==> src/rtl/waterfall_led_ctrl.sv <==
// waterfall_led_ctrl: LED_W-bit waterfall light engine with four patterns
// (rotate left, rotate right, ping-pong, bar fill) stepped by a runtime
// programmable prescaler (step period = div+1 clk cycles).
// Optional build macro ACTIVE_LOW_LED_EN: when defined the led port drives
// the inverse of the internal pattern for active-low LED boards.
module waterfall_led_ctrl #(
    parameter int LED_W = 8,
    parameter int DIV_W = 24
) (
    input  logic             clk,
    input  logic             rst,
    input  logic             en,
    input  logic [1:0]       mode,
    input  logic [DIV_W-1:0] div,
    output logic [LED_W-1:0] led,
    output logic             step_pulse
);

    typedef enum logic {DIR_UP, DIR_DN} dir_t;

    localparam logic [LED_W-1:0] ONE = LED_W'(1);
    localparam logic [LED_W-1:0] MSB = {1'b1, {(LED_W-1){1'b0}}};

    logic [LED_W-1:0] pat, pat_nxt, step_pat;
    logic [DIV_W-1:0] cnt, cnt_nxt;
    logic [1:0]       mode_q;
    dir_t             dir, dir_nxt, step_dir;
    logic             pulse_nxt;
    logic             onehot;
    logic             go_up;

    // Pattern shown when a mode is entered (also the self-recovery target).
    function automatic logic [LED_W-1:0] entry_pat(input logic [1:0] m);
        case (m)
            2'd1:    entry_pat = MSB;
            2'd3:    entry_pat = '0;
            default: entry_pat = ONE;
        endcase
    endfunction

    // Next pattern/direction for one step of the current mode.
    always_comb begin
        step_pat = pat;
        step_dir = dir;
        go_up    = 1'b1;
        onehot   = (pat != '0) && ((pat & (pat - ONE)) == '0);
        case (mode_q)
            2'd0: step_pat = {pat[LED_W-2:0], pat[LED_W-1]};
            2'd1: step_pat = {pat[0], pat[LED_W-1:1]};
            2'd2: begin
                // Endpoints force the direction so a stale dir cannot
                // shift the single one off the end of the bank.
                go_up    = pat[0] ? 1'b1 : (pat[LED_W-1] ? 1'b0 : (dir == DIR_UP));
                step_pat = go_up ? (pat << 1) : (pat >> 1);
                step_dir = step_pat[LED_W-1] ? DIR_DN : (step_pat[0] ? DIR_UP : dir);
            end
            default: step_pat = (&pat) ? '0 : {pat[LED_W-2:0], 1'b1};
        endcase
        // Corrupted one-hot state in the moving-dot modes restarts the mode.
        if (mode_q != 2'd3 && !onehot) begin
            step_pat = entry_pat(mode_q);
            step_dir = DIR_UP;
        end
    end

    // Prescaler and mode-change sequencing; a mode change beats a tick.
    always_comb begin
        pat_nxt   = pat;
        dir_nxt   = dir;
        cnt_nxt   = cnt;
        pulse_nxt = 1'b0;
        if (mode != mode_q) begin
            pat_nxt = entry_pat(mode);
            dir_nxt = DIR_UP;
            cnt_nxt = '0;
        end else if (en) begin
            if (cnt == div) begin
                pat_nxt   = step_pat;
                dir_nxt   = step_dir;
                cnt_nxt   = '0;
                pulse_nxt = 1'b1;
            end else begin
                cnt_nxt = cnt + DIV_W'(1);
            end
        end
    end

    // State register with synchronous reset.
    always_ff @(posedge clk) begin
        if (rst) begin
            pat        <= ONE;
            dir        <= DIR_UP;
            cnt        <= '0;
            mode_q     <= 2'd0;
            step_pulse <= 1'b0;
        end else begin
            pat        <= pat_nxt;
            dir        <= dir_nxt;
            cnt        <= cnt_nxt;
            mode_q     <= mode;
            step_pulse <= pulse_nxt;
        end
    end

`ifdef ACTIVE_LOW_LED_EN
    assign led = ~pat;
`else
    assign led = pat;
`endif

endmodule

==> config.mk <==
export PLATFORM = asap7
export DESIGN_NAME = waterfall_led_ctrl
export DESIGN_NICKNAME = d
export VERILOG_FILES = /design/src/rtl/waterfall_led_ctrl.sv
export SDC_FILE = /design/constraint.sdc
export NUM_CORES = 1
export LEC_CHECK = 0
export ABC_CLOCK_PERIOD_IN_PS = 290
export BUFFER_PORTS_ARGS = -buffer_cell BUFx2_ASAP7_75t_R
export CAP_MARGIN = 20
export CORE_ASPECT_RATIO = 1.4
export CORE_MARGIN = 1.5
export CORE_UTILIZATION = 47
export CORNER = BC
export DETAILED_ROUTE_END_ITERATION = 12
export MAX_ROUTING_LAYER = M5
export PLACE_DENSITY = 0.69
export SLEW_MARGIN = 20
export SYNTH_ARGS = -nofsm -noshare
export SYNTH_HDL_FRONTEND = slang
export SYNTH_SLANG_ARGS = --single-unit
==> constraint.sdc <==
# times in ps, capacitances in fF
create_clock -name clk -period 290 [get_ports clk]
set_clock_uncertainty 10 [all_clocks]
set_input_delay 58 -clock clk [delete_from_list [all_inputs] [get_ports clk]]
set_output_delay 58 -clock clk [all_outputs]
set_load 1 [all_outputs]
==> out/results.tsv, run 1 <==
stage	metric	value	unit
sta	finalHoldViolCount	0	
layout	nFillCells	372	
place	port_buffers	37	
sta	maxSlewViolCount	0	
sta	worstMarginPinSlew	57.6	ps
flow_run	max_cap_viol_count	0	
global_routing	grtUsageTotal	0.0770	
clock_network	cts_hold_buf	0	
sta	rsz0062_at_grt	false	
yosys	ys_top_cells_by_count	DFFHQNx1, AND3x1, XNOR2x2	
sta	setup_viol	0	
place	dp.cells	352	
clock_network	cts_setup_buffers	0	
layout	antennaDiodeCount	0	
route	wirelength	623	µm
sta	fmaxAchievable	3.80	GHz
yosys	synthFlopType	DFFHQNx1	
die	coreArea	68.2	µm²
clock_network	cts_resized	0	
place	dp_worst_setup_slack	16.7	ps
route	firstDrtPassIters	2	
clock_network	h-tree-depth	2	
route	ant_nets	0	
clock_network	clk_pin_slew_worst_paths	24	ps
global_routing	grt_pass1_vias	2233	
die	fp.dieArea	130	µm²
power_and_ir_drop	ir_worst_vdd	2.28	mV
clock_network	clock_latency	38	ps
route	drc	0	
layout	fin_area	37.8	µm²
clock_network	clock-root-buffer	BUFx2	
place	place_congestion	0.631	
yosys	syn_area	32.9	µm²
min_path	hp-class	primary input to flip-flop	
global_routing	overflow	0	
yosys	async_reset_ff_frac	0	
clock_network	cts_tree	built	
layout	drive_above_1_share	0.413	
layout	final_cells	360	
yosys	synth.distinct_cells	28	
die	start_util	0.482	
die	num_rows	36	
power_and_ir_drop	p_per_area	9350	nW/µm²
route	drt_iter0_drc	36	
setup_path	criticalPathCategory	flip-flop to flip-flop	
setup_path	worstPathMaxFanout	6	
yosys	yosys-top-cells-area	DFFHQNx1, XNOR2x2, AND3x1	
global_routing	use_m4	0.0202	
sta	fin_crit	263	ps
yosys	synth_cells	249	
power_and_ir_drop	p_leak	0.0239	µW
sta	slew_headroom	0.820	
route	via_count	2272	
yosys	syn_nets	278	
clock_network	numCtsBuffers	5	
global_routing	grt_pass1_wl	997	µm
setup_path	cp-start-kind	flip-flop	
place	dpl_cell_area	37.1	µm²
place	dpl.hpwl	504	µm
sta	setup_ws	27.0	ps
global_routing	busiest_layer	M3	
sta	final.period_utilization	0.907	
sta	tns	0	ps
route	viasPerCell	6.31	
global_routing	m3_usage	0.135	
layout	multi_input_area	20.5	µm²
die	fp.dieW	10.1	µm
yosys	yosysMostFrequentCell	DFFHQNx1	
setup_path	worstPathRequired	305	ps
yosys	syn_avg_cell_area	0.132	µm²
setup_path	end_kind	flip-flop	
die	ios	38	
yosys	ys_seq_elements	36	
die	die_height	12.9	µm
yosys	synth_top_area_frac	0.319	
layout	regArea	10.5	µm²
run_status	status	finished, final reports clean	
power_and_ir_drop	total_power	353	µW
layout	area_delta_synth_final	14.7	%
setup_path	worstPathArrival	278	ps
yosys	yosysTopAreaCell	DFFHQNx1	
global_routing	grt_max_degree	14	
yosys	ys_seq_area_frac	0.319	
clock_network	clockBufferDepth	2	
route	wl_per_cell	1.73	µm
clock_network	cts.sinks	36	
global_routing	use_m2	0.109	
layout	final_nets	316	
yosys	synth_warnings	1	
## critical path: stages (launching register included)
cell and delay [ps]:
DFFHQNx1 51, XNOR2x2 30, OR4x1 26, OR5x1 37
OR3x1 34, OR3x1 42, OAI22x1 18
## cells by family (layout without fill, tap and decap cells)
kind of cell | after synthesis | after routing | share of synthesized area
AOI/OAI and AO/OA | 41 | 41 | 0.156
xor gates and xnor gates | 33 | 33 | 0.161
buffers and inverters | 30 | 69 | 0.0576
DFF | 36 | 36 | 0.319
and+or+nand+nor | 109 | 109 | 0.306
## layer usage
layer / vias up / wire, µm
M3: 88 / 340
M2: 1210 / 223
M7: - / 0
M4: 27 / 36
M5: 0 / 23
M6: 0 / 0
M1: 947 / -
## metrics by stage
step,utilization,hold WS [ps]
final,0.553,23.7
after global routing,0.553,21.4
after CTS,0.553,23.1
after detailed placement,0.544,37.8
after global placement,0.544,37.6
after floorplan,-,34.3
## cell type report
type | instances | area share
Clock buffer | 8 | 0.0166
Inverter | 18 | 0.0208
Multi-Input combinational cell | 183 | 0.544
Sequential cell | 36 | 0.278
Tap cell | 72 | 0.0556
Timing Repair Buffer | 43 | 0.0853
## where the power goes
group	switching (µW)	leakage, µW	internal, µW
Sequential	3.77	0.00590	188
Combinational	26.6	0.0176	32.4
Clock	62.2	0.000391	40.3
## worst paths after layout
| check | start | to | slack (ps) | cells after the start |
|---|---|---|---|---|
| max reg2reg | cnt[21]$_SDFFE_PP0P_ | led[6]$_SDFFE_PP0P_ | 27 | 6 |
| max | cnt[21]$_SDFFE_PP0P_ | led[6]$_SDFFE_PP0P_ | 27 | 6 |
| min | mode[1] | mode_q[1]$_SDFF_PP0_ | 24 | 2 |
| min reg2reg | led[3]$_SDFFE_PP0P_ | led[3]$_SDFFE_PP0P_ | 38 | 1 |
## cell usage in the layout, fill, tap and decap left out, drive strengths merged
| cell | n |
|---|---|
| NAND2 | 18 |
| NOR3 | 2 |
| OA31 | 1 |
| OAI21 | 7 |
| AO221 | 2 |
| AND3 | 31 |
| AOI21 | 2 |
| OA211 | 3 |
| NOR2 | 2 |
| OR3 | 18 |
| DFFHQN | 36 |
| AO21 | 7 |
| AO32 | 1 |
| OR4 | 8 |
| OR2 | 9 |
| INV | 18 |
| AND2 | 13 |
| OA21 | 3 |
| XOR2 | 13 |
| BUF | 51 |
| OA22 | 7 |
| OR5 | 8 |
| XNOR2 | 20 |
| OAI22 | 8 |
## state kept, by name, summed over array words and instances, names as in the netlist
register and count:
mode_q 2, led 8, dir 1, cnt 24, step_pulse 1
No activity file was read; power rests on OpenSTA's default activity.
==> run 2, diff against run 1 <==
Settings changed: CORE_ASPECT_RATIO 1.4 to unset.
==> run 2 against run 1 <==
Sequential power is essentially flat. Global-route usage down 0.11 points. Die area fell by 0.54%. Clock power grew 4%. Utilization is 0.13 points higher. Final cell count decreased by 3.6%. Via count grew 4.0%. Critical endpoint unchanged. Largest power group unchanged.
==> out/results.tsv, run 2 (synthesis gave the netlist of run 1 again) <==
stage	metric	value	unit
power_and_ir_drop	p_leak	0.0239	µW
layout	final_common_cell	BUFx2	
clock_network	clock_latency	38	ps
global_routing	grt_max_degree	21	
setup_path	cp-start-kind	flip-flop	
clock_network	h-tree-depth	2	
route	viasPerCell	6.81	
sta	fin_crit	262	ps
die	fp.dieW	11.4	µm
setup_path	worstPathMaxFanout	6	
sta	tns	0	ps
flow_run	max_cap_viol_count	0	
sta	fmaxAchievable	3.81	GHz
place	dpl.hpwl	487	µm
clock_network	clk_pin_slew_worst_paths	26	ps
clock_network	cts_setup_buffers	0	
layout	regMostFlops	cnt	
sta	maxSlewViolCount	0	
route	wl_per_cell	1.76	µm
sta	setup_viol	0	
clock_network	numCtsBuffers	5	
layout	antennaDiodeCount	0	
die	ios	38	
route	via_count	2362	
setup_path	crit_top_cell	OR3x1	
setup_path	criticalPathCategory	flip-flop to flip-flop	
power_and_ir_drop	p_per_area	9510	nW/µm²
layout	fin_util	0.555	
setup_path	critPathMaxStageDelay	52	ps
global_routing	grt_pass1_wl	972	µm
place	place_congestion	0.575	
layout	area_delta_synth_final	13.5	%
setup_path	end_kind	flip-flop	
die	die_height	11.4	µm
sta	finalHoldViolCount	0	
clock_network	cts.sinks	36	
layout	largest_register_ffs	24	
setup_path	worstPathRequired	307	ps
clock_network	cts_resized	0	
clock_network	clockBufferDepth	2	
min_path	hp-class	primary input to flip-flop	
setup_path	crit_chain	XNOR2x2 > OR4x1 > OR5x1 > OR3x1 > OR3x1 > OAI22x1	
sta	rsz0062_at_grt	false	
place	port_buffers	37	
setup_path	slowest_stage	DFFHQNx1	
layout	final_cells	347	
route	wirelength	611	µm
global_routing	grt_pass1_vias	2174	
sta	slew_headroom	0.800	
layout	drive_above_1_share	0.411	
power_and_ir_drop	ir_worst_vdd	2.10	mV
route	drt_iter0_drc	63	
global_routing	grtUsageTotal	0.0759	
sta	worstMarginPinSlew	64.1	ps
global_routing	overflow	0	
route	firstDrtPassIters	4	
layout	final_nets	315	
setup_path	worstPathArrival	279	ps
die	start_util	0.489	
run_status	status	finished, final reports clean	
route	ant_nets	0	
die	fp.dieArea	129	µm²
clock_network	cts_hold_buf	0	
die	coreArea	67.4	µm²
route	drc	0	
clock_network	cts_tree	built	
clock_network	clock-root-buffer	BUFx2	
place	dp.cells	339	
layout	layout_common_cells	BUFx2, DFFHQNx1, AND3x1	
sta	final.period_utilization	0.905	
die	num_rows	30	
## run 2: changes by cell type in the layout (fill, tap and decap cells not counted), sizes merged
| cell | delta |
|---|---|
| BUF | -2 |
| INV | +1 |
## run 2: per-layer routing
layer  global-route usage  wire, µm  vias to the layer above  part of all wire
M5                 0.0194        31                        0             0.051
M7                      -         0                        -                 0
M1                      -         -                      946                 -
M6                      -         0                        0                 0
M4                 0.0162        38                       30             0.062
M3                  0.106       267                      115              0.44
M2                  0.144       272                     1271              0.45
## run 2: power by group
| part | switching (µW) | leakage (µW) | internal, µW |
|---|---|---|---|
| combinational | 26.3 | 0.0176 | 31.5 |
| clock | 64.0 | 0.000440 | 41.7 |
| sequential | 3.86 | 0.00590 | 188 |
## run 2: cell type report
class | instances | area, µm²
inverters | 18 | 0.787
fillers | 356 | 30.0
clock buffers | 7 | 0.598
well taps | 60 | 1.75
repair buffers | 42 | 3.13
multi-input cells | 183 | 20.5
flip-flops and latches | 36 | 10.5
clock inverters | 1 | 0.0729
## run 2: critical path: cells and delay by family, from the launching register on
family           cells  cell delay, ps
flip-flops           1              52
AND/OR/NAND/NOR      4             138
AO/OA/AOI/OAI        1              18
XOR/XNOR             1              30
## run 2: worst paths after layout
path	slack [ps]	startpoint	end	cells after the start
hold reg to reg	39	led[3]$_SDFFE_PP0P_	led[3]$_SDFFE_PP0P_	1
setup / recovery	28	cnt[21]$_SDFFE_PP0P_	led[6]$_SDFFE_PP0P_	6
setup reg to reg	28	cnt[21]$_SDFFE_PP0P_	led[6]$_SDFFE_PP0P_	6
hold / removal	24	mode[1]	mode_q[1]$_SDFF_PP0_	2
## run 2: per-stage QoR
step | hold WS [ps] | worst slack (ps) | cell area [µm²] | power (µW)
6_report | 24.1 | 27.7 | 37.4 | 355
5_1_grt | 22.4 | 21.9 | 37.4 | 365
4_1_cts | 23.5 | 28.3 | 37.4 | 357
3_5_place_dp | 38.7 | 16.8 | 36.7 | 257
3_3_place_gp | 37.7 | 19.9 | 36.7 | 257
2_1_floorplan | 34.3 | 34.6 | 32.9 | 243
